==> config.mk <==
export PLATFORM = asap7
export DESIGN_NAME = mem_access
export DESIGN_NICKNAME = d
export VERILOG_FILES = /design/src/rtl/mem_access.sv
export SDC_FILE = /design/constraint.sdc
export NUM_CORES = 1
export LEC_CHECK = 0
export BUFFER_PORTS_ARGS = -buffer_cell BUFx2_ASAP7_75t_R
export CORE_AREA = 1 1 13.8 14
export CORNER = BC
export CTS_BUF_LIST = BUFx8_ASAP7_75t_R
export DETAILED_ROUTE_END_ITERATION = 12
export DIE_AREA = 0 0 14.8 15
export PLACE_DENSITY = 0.93
export SYNTH_ARGS = -nofsm -noshare
export SYNTH_HDL_FRONTEND = slang
export SYNTH_SLANG_ARGS = --single-unit
==> constraint.sdc <==
# times in ps, capacitances in fF
create_clock -name clk_i -period 240 [get_ports clk_i]
set_clock_uncertainty 10 [all_clocks]
set_input_delay 48 -clock clk_i [delete_from_list [all_inputs] [get_ports clk_i]]
set_output_delay 48 -clock clk_i [all_outputs]
set_load 3 [all_outputs]
==> src/rtl/mem_access.sv <==
// -----------------------------------------------------------------------------
// mem_access
//
// Memory-access stage of a simple pipeline. Loads and stores coming out of
// EX/MEM are turned into a request/acknowledge transaction on an external
// data-memory port. While the transaction is in flight the stage stalls
// upstream and the MEM/WB register. Non-memory instructions pass straight
// through with no added latency.
//
// Each aligned access takes 1 accept cycle, then N BUSY cycles (the ack
// arrives in the Nth), then 1 DONE cycle. The DONE cycle is the only cycle
// with stall_o low, so MEM/WB sees exactly one valid beat per instruction.
//
// Ports
//   clk_i, rst_i              clock, synchronous active-high reset
//   MemRead_i, MemWrite_i     load / store request (both high = store)
//   ALUResult_i               effective address, or pass-through result
//   WriteData_i               store data
//   RDaddr_i, RegWrite_i,
//   MemToReg_i                destination register and write-back control
//   mem_req_o, mem_we_o,
//   mem_addr_o, mem_wdata_o   external data-memory request
//   mem_ack_i, mem_rdata_i    memory completion and load data
//   RDData_o, ALUResult_o,
//   RDaddr_o, RegWrite_o,
//   MemToReg_o                results for MEM/WB
//   stall_o                   freeze upstream and the MEM/WB input this cycle
//   misalign_o, bus_err_o     single-cycle error pulses
// -----------------------------------------------------------------------------
module mem_access #(
  parameter int TIMEOUT = 255   // max BUSY cycles without ack, 1..255
) (
  input  logic        clk_i,
  input  logic        rst_i,
  input  logic        MemRead_i,
  input  logic        MemWrite_i,
  input  logic [31:0] ALUResult_i,
  input  logic [31:0] WriteData_i,
  input  logic [4:0]  RDaddr_i,
  input  logic        RegWrite_i,
  input  logic        MemToReg_i,
  output logic        mem_req_o,
  output logic        mem_we_o,
  output logic [31:0] mem_addr_o,
  output logic [31:0] mem_wdata_o,
  input  logic        mem_ack_i,
  input  logic [31:0] mem_rdata_i,
  output logic [31:0] RDData_o,
  output logic [31:0] ALUResult_o,
  output logic [4:0]  RDaddr_o,
  output logic        RegWrite_o,
  output logic        MemToReg_o,
  output logic        stall_o,
  output logic        misalign_o,
  output logic        bus_err_o
);

  typedef enum logic [1:0] {
    IDLE = 2'd0,
    BUSY = 2'd1,
    DONE = 2'd2
  } state_t;

  // Counter value at which a BUSY cycle without ack becomes a bus error.
  localparam logic [7:0] LAST_COUNT = 8'(TIMEOUT - 1);

  state_t      state_reg;
  logic [31:0] addr_reg;
  logic [31:0] wdata_reg;
  logic [31:0] rdata_reg;
  logic        we_reg;
  logic [4:0]  rd_reg;
  logic        regwrite_reg;
  logic        memtoreg_reg;
  logic [7:0]  count_reg;

  logic access;
  logic aligned;
  logic timeout_hit;

  assign access      = MemRead_i | MemWrite_i;
  assign aligned     = (ALUResult_i[1:0] == 2'b00);
  assign timeout_hit = (count_reg == LAST_COUNT);

  // ---------------------------------------------------------------------------
  // State machine and captured instruction context
  // ---------------------------------------------------------------------------
  always_ff @(posedge clk_i) begin
    if (rst_i) begin
      state_reg    <= IDLE;
      addr_reg     <= '0;
      wdata_reg    <= '0;
      rdata_reg    <= '0;
      we_reg       <= 1'b0;
      rd_reg       <= '0;
      regwrite_reg <= 1'b0;
      memtoreg_reg <= 1'b0;
      count_reg    <= '0;
    end else begin
      case (state_reg)
        IDLE: begin
          if (access && aligned) begin
            addr_reg     <= ALUResult_i;
            wdata_reg    <= WriteData_i;
            we_reg       <= MemWrite_i;   // store wins when both are high
            rd_reg       <= RDaddr_i;
            regwrite_reg <= RegWrite_i;
            memtoreg_reg <= MemToReg_i;
            count_reg    <= '0;
            state_reg    <= BUSY;
          end
        end
        BUSY: begin
          // Ack has priority over a timeout landing in the same cycle.
          if (mem_ack_i) begin
            rdata_reg <= we_reg ? 32'h0 : mem_rdata_i;
            state_reg <= DONE;
          end else if (timeout_hit) begin
            rdata_reg    <= 32'hDEAD_BEEF;
            regwrite_reg <= 1'b0;         // never write back a failed access
            state_reg    <= DONE;
          end else begin
            count_reg <= count_reg + 8'd1;
          end
        end
        DONE: begin
          state_reg <= IDLE;
        end
        default: begin
          state_reg <= IDLE;
        end
      endcase
    end
  end

  // ---------------------------------------------------------------------------
  // Output decode. IDLE is transparent to upstream; BUSY and DONE present the
  // captured context so late upstream changes cannot leak through.
  // ---------------------------------------------------------------------------
  always_comb begin
    mem_req_o   = 1'b0;
    mem_we_o    = 1'b0;
    mem_addr_o  = '0;
    mem_wdata_o = '0;
    RDData_o    = '0;
    ALUResult_o = '0;
    RDaddr_o    = '0;
    RegWrite_o  = 1'b0;
    MemToReg_o  = 1'b0;
    stall_o     = 1'b0;
    misalign_o  = 1'b0;
    bus_err_o   = 1'b0;

    // Reset silences everything, including an access that was mid-flight.
    if (!rst_i) begin
      case (state_reg)
        IDLE: begin
          ALUResult_o = ALUResult_i;
          RDaddr_o    = RDaddr_i;
          MemToReg_o  = MemToReg_i;
          if (!access) begin
            RegWrite_o = RegWrite_i;
          end else if (!aligned) begin
            misalign_o = 1'b1;
            MemToReg_o = 1'b0;
          end else begin
            stall_o = 1'b1;
          end
        end
        BUSY: begin
          mem_req_o   = 1'b1;
          mem_we_o    = we_reg;
          mem_addr_o  = addr_reg;
          mem_wdata_o = wdata_reg;
          ALUResult_o = addr_reg;
          RDaddr_o    = rd_reg;
          MemToReg_o  = memtoreg_reg;
          stall_o     = 1'b1;
          bus_err_o   = timeout_hit & ~mem_ack_i;
        end
        DONE: begin
          RDData_o    = rdata_reg;
          ALUResult_o = addr_reg;
          RDaddr_o    = rd_reg;
          RegWrite_o  = regwrite_reg;
          MemToReg_o  = memtoreg_reg;
        end
        default: begin
          stall_o = 1'b0;
        end
      endcase
    end
  end

endmodule
==> asap7_excerpts/config.mk <==
# Excerpt of asap7/config.mk
# A value set with ?= is a default, which the design's own settings replace.
export DONT_USE_CELLS          = *x1p*_ASAP7* *xp*_ASAP7*
export DONT_USE_CELLS          += SDF* ICG*
export PLACE_DENSITY ?= 0.60
export MIN_ROUTING_LAYER       ?= M2
export MIN_CLK_ROUTING_LAYER   ?= M4
export MAX_ROUTING_LAYER       ?= M7
==> asap7_excerpts/tech.lef <==
# Excerpt of asap7/lef/asap7_tech_1x_201209.lef
LAYER M1
  TYPE ROUTING ;
  DIRECTION VERTICAL ;
  PITCH 0.036 ;
  WIDTH 0.018 ;
END M1
LAYER M2
  TYPE ROUTING ;
  DIRECTION HORIZONTAL ;
  WIDTH 0.018 ;
  PITCH 0.045 0.036 ;
END M2
LAYER M3
  TYPE ROUTING ;
  DIRECTION VERTICAL ;
  PITCH 0.036 ;
  WIDTH 0.018 ;
END M3
LAYER M4
  TYPE ROUTING ;
  DIRECTION HORIZONTAL ;
  PITCH 0.048 ;
  WIDTH 0.024 ;
END M4
LAYER M5
  TYPE ROUTING ;
  DIRECTION VERTICAL ;
  PITCH 0.048 ;
  WIDTH 0.024 ;
END M5
LAYER M6
  TYPE ROUTING ;
  DIRECTION HORIZONTAL ;
  PITCH 0.064 ;
  WIDTH 0.032 ;
END M6
LAYER M7
  TYPE ROUTING ;
  DIRECTION VERTICAL ;
  PITCH 0.064 ;
  WIDTH 0.032 ;
  TYPE ROUTING ;
  DIRECTION VERTICAL ;
END M7
# Excerpt of asap7/lef/asap7sc7p5t_28_R_1x_220121a.lef
SITE asap7sc7p5t
  CLASS CORE ;
  SIZE 0.054 BY 0.270 ;
END asap7sc7p5t
==> asap7_excerpts/setRC.tcl <==
# Excerpt of asap7/setRC.tcl
# Resistance in kohm and capacitance in fF, per um of wire. Final timing uses extracted values instead.
set_layer_rc -layer M2 -resistance 4.62311E-02 -capacitance 1.84542E-01
set_layer_rc -layer M3 -resistance 3.63251E-02 -capacitance 1.53955E-01
set_layer_rc -layer M4 -resistance 2.03083E-02 -capacitance 1.89434E-01
set_layer_rc -layer M5 -resistance 1.93005E-02 -capacitance 1.71593E-01
set_layer_rc -layer M6 -resistance 1.18619E-02 -capacitance 1.76146E-01
set_layer_rc -layer M7 -resistance 1.25311E-02 -capacitance 1.47030E-01
set_wire_rc -signal -resistance 3.23151E-02 -capacitance 1.73323E-01
set_wire_rc -clock -resistance 5.13971E-02 -capacitance 1.44549E-01
==> asap7_excerpts/cells.lib <==
/* An excerpt, not the whole library; the values are those that the flow read. Cells: for some kinds
   of gate, the type with the most total area after synthesis (run 1). Some cells of the worst setup
   path after layout (run 1) are included. Some of that path's arcs have their delay table, with
   only the index points near the path's slews and loads. All files have the units and conditions of
   the first. Other cells, attributes and tables are omitted. */
/* asap7/lib/NLDM/asap7sc7p5t_INVBUF_RVT_FF_nldm_220122.lib.gz */
library (asap7sc7p5t_INVBUF_RVT_FF_nldm_211120) {
  delay_model : table_lookup;
  capacitive_load_unit (1,ff);
  leakage_power_unit : "1pW";
  time_unit : "1ps";
  voltage_unit : "1V";
  input_threshold_pct_fall : 50;
  input_threshold_pct_rise : 50;
  nom_temperature : 0;
  nom_voltage : 0.77;
  output_threshold_pct_fall : 50;
  output_threshold_pct_rise : 50;
  slew_lower_threshold_pct_fall : 10;
  slew_lower_threshold_pct_rise : 10;
  slew_upper_threshold_pct_fall : 90;
  slew_upper_threshold_pct_rise : 90;
  operating_conditions (PVT_0P77V_0C) {
    process : 1;
    temperature : 0;
    voltage : 0.77;
  }
  lu_table_template (delay_template_7x7_x1) {
    variable_1 : input_net_transition;
    variable_2 : total_output_net_capacitance;
  }
  cell (BUFx3_ASAP7_75t_R) {
    area : 0.08748;
    pin (Y) {
      direction : output;
      function : "A";
      max_capacitance : 92.16;
      timing () {
        related_pin : "A";
        timing_sense : positive_unate;
        timing_type : combinational;
        cell_rise (delay_template_7x7_x1) {
          index_1 ("10, 20, 40");
          index_2 ("2.88, 5.76");
          values ( \
            "14.7776, 17.6644", \
            "17.495, 20.3944", \
            "21.1285, 24.0605" \
          );
        }
      }
    }
    pin (A) {
      direction : input;
      capacitance : 0.693513;
    }
  }
}
/* asap7/lib/NLDM/asap7sc7p5t_SIMPLE_RVT_FF_nldm_211120.lib.gz */
library (asap7sc7p5t_SIMPLE_RVT_FF_nldm_250407) {
  lu_table_template (delay_template_7x7) {
    variable_1 : input_net_transition;
    variable_2 : total_output_net_capacitance;
  }
  cell (NAND2x1_ASAP7_75t_R) {
    area : 0.08748;
    cell_leakage_power : 73.0228;
    leakage_power () {
      value : 73.0228;
    }
    pin (Y) {
      direction : output;
      function : "(!A) + (!B)";
      max_capacitance : 46.08;
    }
    pin (A) {
      direction : input;
      capacitance : 1.07898;
    }
    pin (B) {
      direction : input;
      capacitance : 1.08055;
    }
  }
  cell (NOR2x1_ASAP7_75t_R) {
    area : 0.08748;
    cell_leakage_power : 45.8729;
    leakage_power () {
      value : 45.8729;
    }
    pin (Y) {
      direction : output;
      function : "(!A * !B)";
      max_capacitance : 46.08;
      timing () {
        related_pin : "B";
        timing_sense : negative_unate;
        timing_type : combinational;
        cell_rise (delay_template_7x7) {
          index_1 ("10, 20");
          index_2 ("0.72, 1.44");
          values ( \
            "7.35075, 9.4301", \
            "9.11875, 11.9025" \
          );
        }
      }
    }
    pin (A) {
      direction : input;
      capacitance : 1.08944;
    }
    pin (B) {
      direction : input;
      capacitance : 1.10419;
    }
  }
  cell (OR3x2_ASAP7_75t_R) {
    area : 0.10206;
    pin (Y) {
      direction : output;
      function : "(A) + (B) + (C)";
      max_capacitance : 92.16;
      timing () {
        related_pin : "A";
        timing_sense : positive_unate;
        timing_type : combinational;
        cell_fall (delay_template_7x7) {
          index_1 ("5, 10, 20");
          index_2 ("11.52, 23.04");
          values ( \
            "38.3175, 52.4881", \
            "39.5291, 53.6926", \
            "42.3575, 56.557" \
          );
        }
      }
    }
    pin (A) {
      direction : input;
      capacitance : 0.654571;
    }
    pin (B) {
      direction : input;
      capacitance : 0.613134;
    }
    pin (C) {
      direction : input;
      capacitance : 0.643408;
    }
  }
}
/* asap7/lib/NLDM/asap7sc7p5t_SEQ_RVT_FF_nldm_220123.lib */
library (asap7sc7p5t_SEQ_RVT_FF_nldm_220123) {
  lu_table_template (delay_template_7x7) {
    variable_1 : input_net_transition;
    variable_2 : total_output_net_capacitance;
  }
  cell (DFFHQNx1_ASAP7_75t_R) {
    area : 0.2916;
    leakage_power () {
      value : 150.698;
    }
    pin (QN) {
      direction : output;
      function : "IQN";
      max_capacitance : 46.08;
    }
    pin (CLK) {
      direction : input;
      capacitance : 0.52201;
    }
    pin (D) {
      direction : input;
      capacitance : 0.62135;
    }
    ff (IQN,IQNN) {
      clocked_on : "CLK";
      next_state : "!D";
    }
  }
  cell (DFFHQNx2_ASAP7_75t_R) {
    area : 0.30618;
    pin (QN) {
      direction : output;
      function : "IQN";
      max_capacitance : 92.16;
      timing () {
        related_pin : "CLK";
        timing_sense : non_unate;
        timing_type : rising_edge;
        cell_fall (delay_template_7x7) {
          index_1 ("5, 10, 20");
          index_2 ("1.44, 2.88, 5.76");
          values ( \
            "39.9083, 43.9944, 50.5164", \
            "41.4538, 45.5373, 52.0612", \
            "44.188, 48.2708, 54.794" \
          );
        }
      }
    }
    pin (CLK) {
      direction : input;
      capacitance : 0.521959;
    }
    pin (D) {
      direction : input;
      capacitance : 0.621553;
    }
    ff (IQN,IQNN) {
      clocked_on : "CLK";
      next_state : "!D";
    }
  }
}
**After elaboration in Yosys (flattened, before gate mapping)**

Index checks and enable logic that the tools add are counted.

- Multipliers: 0
- Div/mod/pow operators: 0
- Add/subtract/negate cells: 1
- Reductions and logical operators: 11
- Order comparisons: 0
- Bitwise gates (word level): 3
- Equality and inequality tests: 8
- Shift operators: 0
- Muxes and demuxes: 46

Operators by type and width:

| operator | count |
|---|---|
| 2-to-1 mux 32 bit | 10 |
| one-hot mux 32 bit (2 select lines) | 1 |
| 2-to-1 mux 8 bit | 3 |
| 2-to-1 mux 1 bit | 21 |
| one-hot mux 8 bit (2 select lines) | 1 |
| one-hot mux 5 bit (2 select lines) | 1 |
| adder 8 x 1 -> 8 bit, second input constant | 1 |
| == test 8 bit, second input constant | 1 |
| inequality test 2 bit, second input constant | 4 |
| one-hot mux 1 bit (2 select lines) | 4 |
| AND reduction 4 bit | 2 |
| 2-to-1 mux 2 bit | 3 |
| AND reduction 2 bit | 3 |
| 2-to-1 mux 5 bit | 1 |
| zero test 2 bit | 2 |
| one-hot mux 2 bit (2 select lines) | 1 |
| nonzero test 2 bit | 2 |
| inequality test 3 bit, second input constant | 1 |
| == test 2 x 1 -> 1 bit, second input constant | 1 |
| == test 2 bit, second input constant | 1 |
| OR reduction 2 bit | 1 |
| AND 1 bit | 1 |
| logical AND 1 bit | 1 |
| NOT 1 bit | 1 |
| OR 1 bit | 1 |

- Latch bits: 0
- Input port bits: 108
- Register bits after elaboration: 114
- Memories kept: 0
- ROM bits: 0
- Word-level logic and storage cells: 78
- Output and inout port bits: 140
- RAM bits: 0

**Longest topological paths before layout**

Gate-level depths: netlist (run 1).

- Depth in word-level cells: 5
- Depth in mapped cells: 7
- Depth with buffers taken out: 5

**Worst setup path after synthesis (run 1)**

OpenSTA, ideal clock, no wires.

- Path kind: reg2out
- Start point: register state_reg[0]
- End point: output port RDData_o[10]
- Stages on the path, launching flop included: 7
- Required time: 182.0 ps
- Slack: 3.1 ps
- Arrival time: 178.9 ps
- Cells stage by stage: DFFHQNx1 BUFx2 INVx1 OR3x1 BUFx2 BUFx2 NOR2x1

- Cells in the longest elaborated chain, start to end: 3

RTL lines:

| item | line | source |
|---|---|---|
| start: declaration | 67 | `state_t state_reg;` |
| start signal: assignment | 90 | `state_reg <= IDLE;` |
| start signal: assignment | 110 | `state_reg <= BUSY;` |
| start signal: assignment | 117 | `state_reg <= DONE;` |
| == test 2 bit | 156 | `case (state_reg)` |
| 2-to-1 mux 32 bit | 156 |  |
| 2-to-1 mux 32 bit | 155 | `if (!rst_i) begin` |
| end: declaration | 48 | `output logic [31:0] RDData_o,` |

No other way between the ends.

**Worst setup path after layout (run 1)**

- Start point: register state_reg[0]
- End point: output port mem_addr_o[13]

- Cells in the longest elaborated chain, start to end: 3

RTL lines:

| item | line | source |
|---|---|---|
| == test 2 x 1 -> 1 bit | 156 |  |
| 2-to-1 mux 32 bit | 156 |  |
| 2-to-1 mux 32 bit | 155 |  |
| end: declaration | 44 | `output logic [31:0] mem_addr_o,` |

No other way between the ends.

**The excerpt's cells in the synthesized netlist (run 1)**

Cells by type:

| cell | count | area of all instances (um2) |
|---|---|---|
| DFFHQNx1 | 114 | 33.242 |
| NOR2x1 | 104 | 9.098 |
| NAND2x1 | 101 | 8.835 |
| BUFx3 | 2 | 0.175 |
| types not in the excerpt (24) | 344 | 32.091 |
| all cells | 665 | 83.441 |

**Cell delays on the worst setup path of the routed design (run 1)**

Extracted parasitics: loads include the wires, and delays are computed at the effective capacitance, not at the whole load.

- Path kind: reg2out
- Clock arrival at the launching flip-flop: 45.7 ps

Arc by arc:

| cell | timing arc | edge in and out | wire delay to the input (ps) | input transition (ps) | fanout | load (fF) | arc delay (ps) | output arrival (ps) |
|---|---|---|---|---|---|---|---|---|
| DFFHQNx2 | CLK -> QN | rise -> fall | 0.0 | 11.3 | 4 | 5.04 | 50.5 | 96.2 |
| BUFx6f | A -> Y | fall -> fall | 0.4 | 28.1 | 4 | 3.95 | 18.8 | 115.4 |
| OR3x2 | A -> Y | fall -> fall | 0.3 | 7.6 | 7 | 12.84 | 38.9 | 154.6 |
| BUFx6f | A -> Y | fall -> fall | 3.4 | 42.7 | 6 | 10.81 | 24.4 | 182.4 |
| NOR2x1 | B -> Y | fall -> rise | 1.7 | 16.1 | 1 | 1.23 | 10.1 | 194.2 |
| BUFx3 | A -> Y | rise -> rise | 0.2 | 13.5 | 1 | 3.26 | 16.0 | 210.4 |

- Arrival time: 210.7 ps
- Required time: 182.0 ps
- Slack: -28.7 ps

==> results.json, run 1 <==
{
  "status": "complete, but fails checks",
  "violations": "setup timing",
  "worstSkewPairLatency_ps": 47,
  "grt_pass1_wl_um": 3370,
  "stdcell_area_sq_um": 119,
  "post-route-min-period_ps": 269,
  "initial_core_util_pct": 51.6,
  "synth_seq_cells": 114,
  "slew-limit-headroom_pct": 68.2,
  "max_cap_violations": 0,
  "hp-class": "input pin to flop",
  "crit_slowest_cell": "DFFHQNx2",
  "numCtsBuffers": 17,
  "synth_cell_types": 28,
  "critPathKind": "flop to output port",
  "yosys_warnings": 1,
  "gp_congestion": 0.581,
  "worst-path-buf-inv": 3,
  "arrival_ps": 211,
  "setup_violations": 140,
  "powerDensity_nw_per_um2": 15200,
  "multi_input_area_sq_um": 45.2,
  "drv_slew": 0,
  "rsz0062_at_grt": "true",
  "antenna_cells": 0,
  "cts_sinks": 114,
  "grt_pass1_vias": 6672,
  "start_kind": "flop",
  "vias_per_cell": 7.19,
  "fmax_mhz": 3720,
  "drc": 0,
  "vias": 7441,
  "rrSetupSlack_ps": 17,
  "hold_ws_ps": 10.9,
  "dpl.cell_count": 977,
  "clk_pin_slew_ps": 12,
  "finalWorstSetupSlack_ps": -28.7,
  "worstPathRequired_ps": 182,
  "synth.cell_area_sq_um": 83.4,
  "seq_area_sq_um": 33.3,
  "h-tree-depth": 4,
  "min-delay-start": "WriteData_i[30]",
  "crit_fanout": 7,
  "synthesis.nets": 773,
  "post_route_cells_drive_above_1_share_pct": 54.4,
  "initialDrtViolationCount": 243,
  "seq_area_frac_synth_pct": 39.8,
  "antenna_left": 0,
  "holdBufCountCts": 0,
  "overflow": 0,
  "endpoint_kind": "output port",
  "dpl-instance-area_sq_um": 103,
  "clockBufferDepth": 2,
  "dpl.hpwl_um": 1550,
  "wl_per_cell_um": 2.33,
  "crit_chain": "BUFx6f, OR3x2, BUFx6f, NOR2x1, BUFx3",
  "r2r_cells": 6,
  "syn_to_final_growth_pct": 42.5,
  "grtUsageTotal_pct": 12.0,
  "grt_max_degree": 43,
  "crit_path_frequent_cell": "BUFx6f",
  "rows": 47,
  "io_pins": 248,
  "irDropWorstVdd_uv": 6270,
  "cts_root_buf": "BUFx8",
  "cts_tree": "done",
  "min_to": "wdata_reg[30]",
  "crit_path_max_incr_delay_ps": 50,
  "worst-path-stages": 5,
  "die_area_sq_um": 222,
  "nFillCells": 654,
  "core-area_sq_um": 162,
  "die_y_um": 15,
  "hold_viol": 0,
  "utilization_pct": 73.5,
  "final_cell_count_no_fill": 1035,
  "die_x_um": 14.8,
  "worst_r2r_startpoint": "count_reg[4]",
  "syn_inst": 665,
  "min_path_cells": 2,
  "final_nets": 1036,
  "place_ws_ps": 4.98,
  "io_buffers": 247,
  "period_share_pct": 112,
  "r2r-end": "rdata_reg[5]",
  "wl_um": 2410,
  "crit_family": "buffers and inverters",
  "drt-pass1-iter-count": 4,
  "synth_area_per_cell_sq_um": 0.125,
  "worst_slew_pin_slew_ps": 102,
  "leakage_nw": 81.2
}
## how the worst max path moves through the flow
stage,start,to
after detailed placement,count_reg[4],rdata_reg[14]
after global placement,count_reg[4],rdata_reg[14]
after CTS,state_reg[1],RegWrite_o
after global routing,state_reg[0],mem_wdata_o[19]
after floorplan,state_reg[0],RDData_o[10]
final,state_reg[0],mem_addr_o[13]
## report_power, final
| group | switching [mW] | internal [mW] | total, mW |
|---|---|---|---|
| sequential | 0.0449 | 0.772 | 0.817 |
| clock | 0.321 | 0.349 | 0.670 |
| combinational | 0.155 | 0.160 | 0.315 |
| total | 0.522 | 1.28 | 1.80 |
## synthesized netlist by cell type
| cell type | number | area share, % |
|---|---|---|
| DFFHQNx1 | 114 | 40 |
| NOR2x1 | 104 | 11 |
| NAND2x1 | 101 | 11 |
| OA211x2 | 73 | 10 |
| INVx1 | 63 | 3.3 |
| BUFx2 | 57 | 5.0 |
| AO22x1 | 35 | 5.5 |
| AO221x1 | 24 | 4.2 |
| INVx2 | 19 | 1.3 |
| AND2x2 | 11 | 1.2 |
| AND3x1 | 10 | 1.0 |
| AO32x1 | 9 | 1.3 |
| AO21x1 | 7 | 0.73 |
| OA21x2 | 6 | 0.73 |
| OR3x1 | 6 | 0.63 |
| OR4x1 | 5 | 0.61 |
| OR5x1 | 4 | 0.56 |
| AND4x1 | 3 | 0.37 |
| AOI21x1 | 3 | 0.42 |
| BUFx3 | 2 | 0.21 |
| OAI21x1 | 2 | 0.28 |
| AO21x2 | 1 | 0.12 |
| BUFx6f | 1 | 0.17 |
| NAND3x1 | 1 | 0.19 |
| OAI22x1 | 1 | 0.17 |
| OR2x2 | 1 | 0.10 |
| XNOR2x2 | 1 | 0.19 |
| XOR2x2 | 1 | 0.19 |
## layout make-up
| type | count | share of cell area (%) |
|---|---|---|
| well taps | 94 | 2.30 |
| multi-input cells | 411 | 38.0 |
| inverters | 82 | 3.30 |
| clock buffers | 17 | 2.50 |
| flip-flops and latches | 114 | 28.0 |
| clock inverters | 15 | 0.956 |
| repair buffers | 302 | 24.9 |
## cells by family after synthesis
kind of cell	after synthesis	synth area share (%)
buffers and inverters	142	9.99
XOR/XNOR	2	0.384
flip-flops	114	39.8
AO/OA/AOI/OAI	161	23.6
AND/OR/NAND/NOR	246	26.2
## per-layer routing
layer  track usage [%]  wire (um)
M7                   0          0
M6                   0          0
M5                4.09        113
M4                7.60        383
M3                21.9       1140
M2                25.4        769
## cell usage in the layout, fill, tap and decap left out, types with 5 or more instances in the layout
cell / Yosys / final
AO221x1: 24 / 24
AO21x1: 7 / 8
INVx4: 0 / 6
INVx3: 0 / 5
BUFx3: 2 / 70
OA21x2: 6 / 6
BUFx8: 0 / 17
DFFHQNx1: 114 / 112
NOR2x1: 104 / 51
NOR2x2: 0 / 53
AND2x2: 11 / 11
NAND2x1: 101 / 101
AO32x1: 9 / 9
INVx2: 19 / 24
OA211x2: 73 / 73
INVx1: 63 / 61
BUFx6f: 1 / 83
BUFx2: 57 / 146
AO22x1: 35 / 31
AND3x1: 10 / 10
## through the flow
stage | total power [mW] | TNS, ps
2_1_floorplan | 1.02 | 0
3_3_place_gp | 1.11 | 0
3_5_place_dp | 1.11 | 0
4_1_cts | 1.79 | -3123
5_1_grt | 1.84 | -3903
6_report | 1.80 | -3141
## what timing repair did
action	in CTS	in global routing
pin swaps	8	5
resized for setup	107	157
setup buffers	5	8
endpoints found under the setup margin	137	146
cloned	9	4
No activity file was read; power rests on OpenSTA's default activity.
==> run 2, diff against run 1 <==
- BUFFER_PORTS_ARGS: -buffer_cell BUFx2_ASAP7_75t_R -> default
- CORE_AREA: 1 1 13.8 14 -> 1 1 12.9 13.1
- DIE_AREA: 0 0 14.8 15 -> 0 0 13.9 14.1
- DONT_BUFFER_PORTS: default -> 1
- PLACE_DENSITY: 0.93 -> 0.88
==> results.json, run 2 (same netlist as run 1, synthesis figures left out) <==
{
  "grtUsageTotal_pct": 13.5,
  "hold_ws_ps": 4.82,
  "utilization_pct": 76.1,
  "cts_root_buf": "BUFx8",
  "place_ws_ps": 1.66,
  "die_y_um": 14.1,
  "setup_violations": 137,
  "cts_sinks": 114,
  "syn_to_final_growth_pct": 28.1,
  "status": "complete, but fails checks",
  "finalWorstSetupSlack_ps": -18.6,
  "drv_slew": 0,
  "numCtsBuffers": 17,
  "antenna_left": 0,
  "rows": 44,
  "drc": 0,
  "crit_fanout": 9,
  "io_pins": 248,
  "crit_path_max_incr_delay_ps": 44,
  "nFillCells": 547,
  "finalSetupTns_ps": -1897,
  "stdcell_area_sq_um": 107,
  "crit_family": "flip-flops",
  "io_buffers": 0,
  "irDropWorstVdd_uv": 5280,
  "grt_pass1_vias": 6292,
  "powerDensity_nw_per_um2": 16600,
  "hp-class": "input pin to flop",
  "worst_slew_pin_slew_ps": 75.9,
  "clockBufferDepth": 2,
  "dpl.hpwl_um": 1390,
  "overflow": 0,
  "worstSkewPairLatency_ps": 46,
  "slew-limit-headroom_pct": 76.3,
  "post-route-min-period_ps": 259,
  "cts_tree": "done",
  "max_cap_violations": 0,
  "vias": 6845,
  "gp_congestion": 0.588,
  "endpoint_kind": "output port",
  "fmax_mhz": 3870,
  "drt-pass1-iter-count": 4,
  "arrival_ps": 201,
  "crit_slowest_cell": "DFFHQNx1",
  "h-tree-depth": 4,
  "rsz0062_at_grt": "true",
  "final_common_cell": "DFFHQNx1",
  "wl_um": 2260,
  "vias_per_cell": 7.79,
  "final_cell_mix": "DFFHQNx1 (113), NAND2x1 (100), NOR2x2 (78)",
  "clk_pin_slew_ps": 11,
  "critPathKind": "flop to output port",
  "dpl-instance-area_sq_um": 87.4,
  "hold_viol": 0,
  "die_x_um": 13.9,
  "post_route_cells_drive_above_1_share_pct": 52.8,
  "core-area_sq_um": 140,
  "start_kind": "flop",
  "grt_max_degree": 63,
  "initial_core_util_pct": 59.4,
  "violations": "setup timing",
  "worstPathRequired_ps": 182,
  "final_nets": 887,
  "worst-path-buf-inv": 2,
  "period_share_pct": 108,
  "die_area_sq_um": 196,
  "initialDrtViolationCount": 163,
  "crit_chain": "BUFx3, XNOR2x2, NOR2x2, BUFx6f, AO22x2",
  "wl_per_cell_um": 2.57,
  "leakage_nw": 68.7,
  "antenna_cells": 0,
  "grt_pass1_wl_um": 3310
}
-- run 2: area by class of cell --
type | instances | area (sq um) | area share (%)
clock buffers | 19 | 3.32 | 3.11
clock inverters | 12 | 0.816 | 0.764
well taps | 88 | 2.57 | 2.40
inverters | 82 | 3.94 | 3.68
flip-flops and latches | 114 | 33.3 | 31.1
multi-input cells | 410 | 47.2 | 44.1
repair buffers | 154 | 15.8 | 14.8
-- run 2: repair_timing --
item                                    4_1_cts  5_1_grt
endpoints found under the setup margin      137      146
resized for setup                           138       39
pin swaps                                     5        5
endpoints found under the hold margin        75       11
hold buffers                                 65        7
gates cloned                                  8        3
setup buffers                                12        1
-- run 2: path summary, 6_finish.rpt --
| kind | slack, ps | start | cells after the start | endpoint |
|---|---|---|---|---|
| worst max-delay path | -19 | state_reg[0] | 5 | ALUResult_o[30] |
| worst min-delay path | 5 | rst_i | 2 | count_reg[6] |
| worst max register to register | 8 | count_reg[3] | 6 | rdata_reg[16] |
| worst min register to register | 27 | count_reg[5] | 1 | count_reg[5] |
-- run 2: power by group --
group | switching, mW | internal [mW] | total [mW]
registers | 0.0486 | 0.773 | 0.821
logic | 0.146 | 0.136 | 0.282
clock network | 0.293 | 0.375 | 0.669
-- run 2: stage by stage --
step	total power, mW	instances
final	1.77	879
after CTS	1.75	869
after detailed placement	1.04	753
after global placement	1.04	753
after global routing	1.81	879
after floorplan	1.02	665
-- run 2: per-layer routing --
metal | GRT usage, % | wire length [um] | share of wire (%)
M2 | 25.6 | 676 | 30
M3 | 27.3 | 1120 | 49
M4 | 7.12 | 312 | 14
M5 | 6.19 | 153 | 6.8
M6 | 0 | 0 | 0
M7 | 0 | 0 | 0
==> run 3, diff against run 2 <==
- HOLD_SLACK_MARGIN: default -> 6.0
==> results.json, run 3 (same netlist as run 1, synthesis figures left out) <==
{
  "die_y_um": 14.1,
  "hp-class": "input pin to flop",
  "initial_core_util_pct": 59.4,
  "core-area_sq_um": 140,
  "period_share_pct": 108,
  "drt-pass1-iter-count": 4,
  "cts_tree": "done",
  "dpl.cell_count": 753,
  "antenna_left": 0,
  "final_cell_count_no_fill": 906,
  "wl_per_cell_um": 2.61,
  "max_cap_violations": 0,
  "drc": 0,
  "wl_um": 2360,
  "r2r_cells": 6,
  "worstPathRequired_ps": 182,
  "grt_pass1_vias": 6482,
  "crit_fanout": 9,
  "endpoint_kind": "output port",
  "grt_pass1_wl_um": 3440,
  "status": "complete, but fails checks",
  "rows": 44,
  "dr.max_layer_used": "M5",
  "vias": 6984,
  "overflow": 0,
  "io_buffers": 0,
  "antenna_cells": 0,
  "die_area_sq_um": 196,
  "wl_m4_um": 342,
  "clk_pin_slew_ps": 11,
  "dpl-instance-area_sq_um": 87.4,
  "initialDrtViolationCount": 174,
  "gp_congestion": 0.588,
  "final_common_cell": "DFFHQNx1",
  "rsz0062_at_grt": "true",
  "io_pins": 248,
  "m2_length_um": 674,
  "hold_viol": 0,
  "numCtsBuffers": 17,
  "grtUsageTotal_pct": 14.0,
  "start_kind": "flop",
  "clockBufferDepth": 2,
  "post_route_cells_drive_above_1_share_pct": 54.4,
  "drv_slew": 0,
  "finalSetupTns_ps": -1843,
  "die_x_um": 13.9,
  "violations": "setup timing",
  "leakage_nw": 69.9,
  "critPathKind": "flop to output port",
  "worst_slew_pin_slew_ps": 89.4,
  "utilization_pct": 77.4,
  "stdcell_area_sq_um": 109,
  "irDropWorstVdd_uv": 5310,
  "syn_to_final_growth_pct": 30.3,
  "grt_max_degree": 63,
  "arrival_ps": 200,
  "finalWorstSetupSlack_ps": -18.2,
  "slew-limit-headroom_pct": 72.1,
  "min_path_cells": 3,
  "vias_per_cell": 7.71,
  "dpl.hpwl_um": 1390,
  "powerDensity_nw_per_um2": 16400,
  "final_nets": 914,
  "fmax_mhz": 3870,
  "final_cell_mix": "DFFHQNx1 (113), NAND2x1 (100), BUFx2 (100)",
  "wl_m3_um": 1180,
  "setup_violations": 136,
  "post-route-min-period_ps": 258,
  "cts_sinks": 114,
  "cts_root_buf": "BUFx8",
  "h-tree-depth": 4,
  "worstSkewPairLatency_ps": 46
}
[run 3: cell count changes in the layout (fill, tap and decap cells not counted)]
| cell | previous run | this run |
|---|---|---|
| AND2x4 | 1 | 0 |
| AND2x2 | 10 | 11 |
| BUFx3 | 40 | 39 |
| BUFx2 | 72 | 100 |
| INVx3 | 2 | 1 |
| INVx2 | 27 | 28 |
[run 3: area by class of cell]
type | count | area, sq um
flip-flops and latches | 114 | 33.3
clock buffers | 19 | 3.32
well taps | 88 | 2.57
repair buffers | 181 | 17.8
multi-input cells | 410 | 47.1
fillers | 522 | 31.7
clock inverters | 12 | 0.816
inverters | 82 | 3.92
[run 3: repair_timing]
| item | in CTS | in global routing |
|---|---|---|
| setup endpoints to repair | 137 | 149 |
| pin swaps | 5 | 5 |
| cloned | 8 | 3 |
| hold buffers | 90 | 10 |
| gates resized for setup | 138 | 37 |
| setup buffers | 12 | 0 |
| endpoints found under the hold margin | 99 | 10 |
[run 3: layer usage]
metal	global-route usage, %	vias to the layer above
M6	0	0
M1	-	2528
M5	6.19	0
M2	25.7	3554
M4	7.49	184
M7	0	-
M3	29.3	718
[run 3: path summary, 6_finish.rpt]
path	from	endpoint	slack, ps
worst max-delay path	state_reg[0]	ALUResult_o[9]	-18
worst min-delay path	mem_rdata_i[0]	rdata_reg[0]	7
worst max register to register	count_reg[3]	rdata_reg[16]	7
worst min register to register	count_reg[5]	count_reg[5]	27
[run 3: per-stage QoR]
stage               hold slack (ps)  setup WS [ps]  power (mW)
global route                   6.04          -23.2        1.82
floorplan                      25.1           3.12        1.02
detailed placement             26.6           1.66        1.04
global placement               25.8           8.45        1.04
finish                         7.19          -18.2        1.78
CTS                            6.10          -16.0        1.76
[run 3: power by group]
group          switching (mW)  internal (mW)  total [mW]
logic                   0.150          0.141       0.291
registers              0.0487          0.773       0.821
clock network           0.296          0.375       0.671
total                   0.494           1.29        1.78
[run 3: critical path, stage by stage (launching register included)]
cell and delay [ps]:
DFFHQNx1 43, BUFx3 20, XNOR2x2 26, NOR2x2 16, BUFx6f 20, AO22x2 25
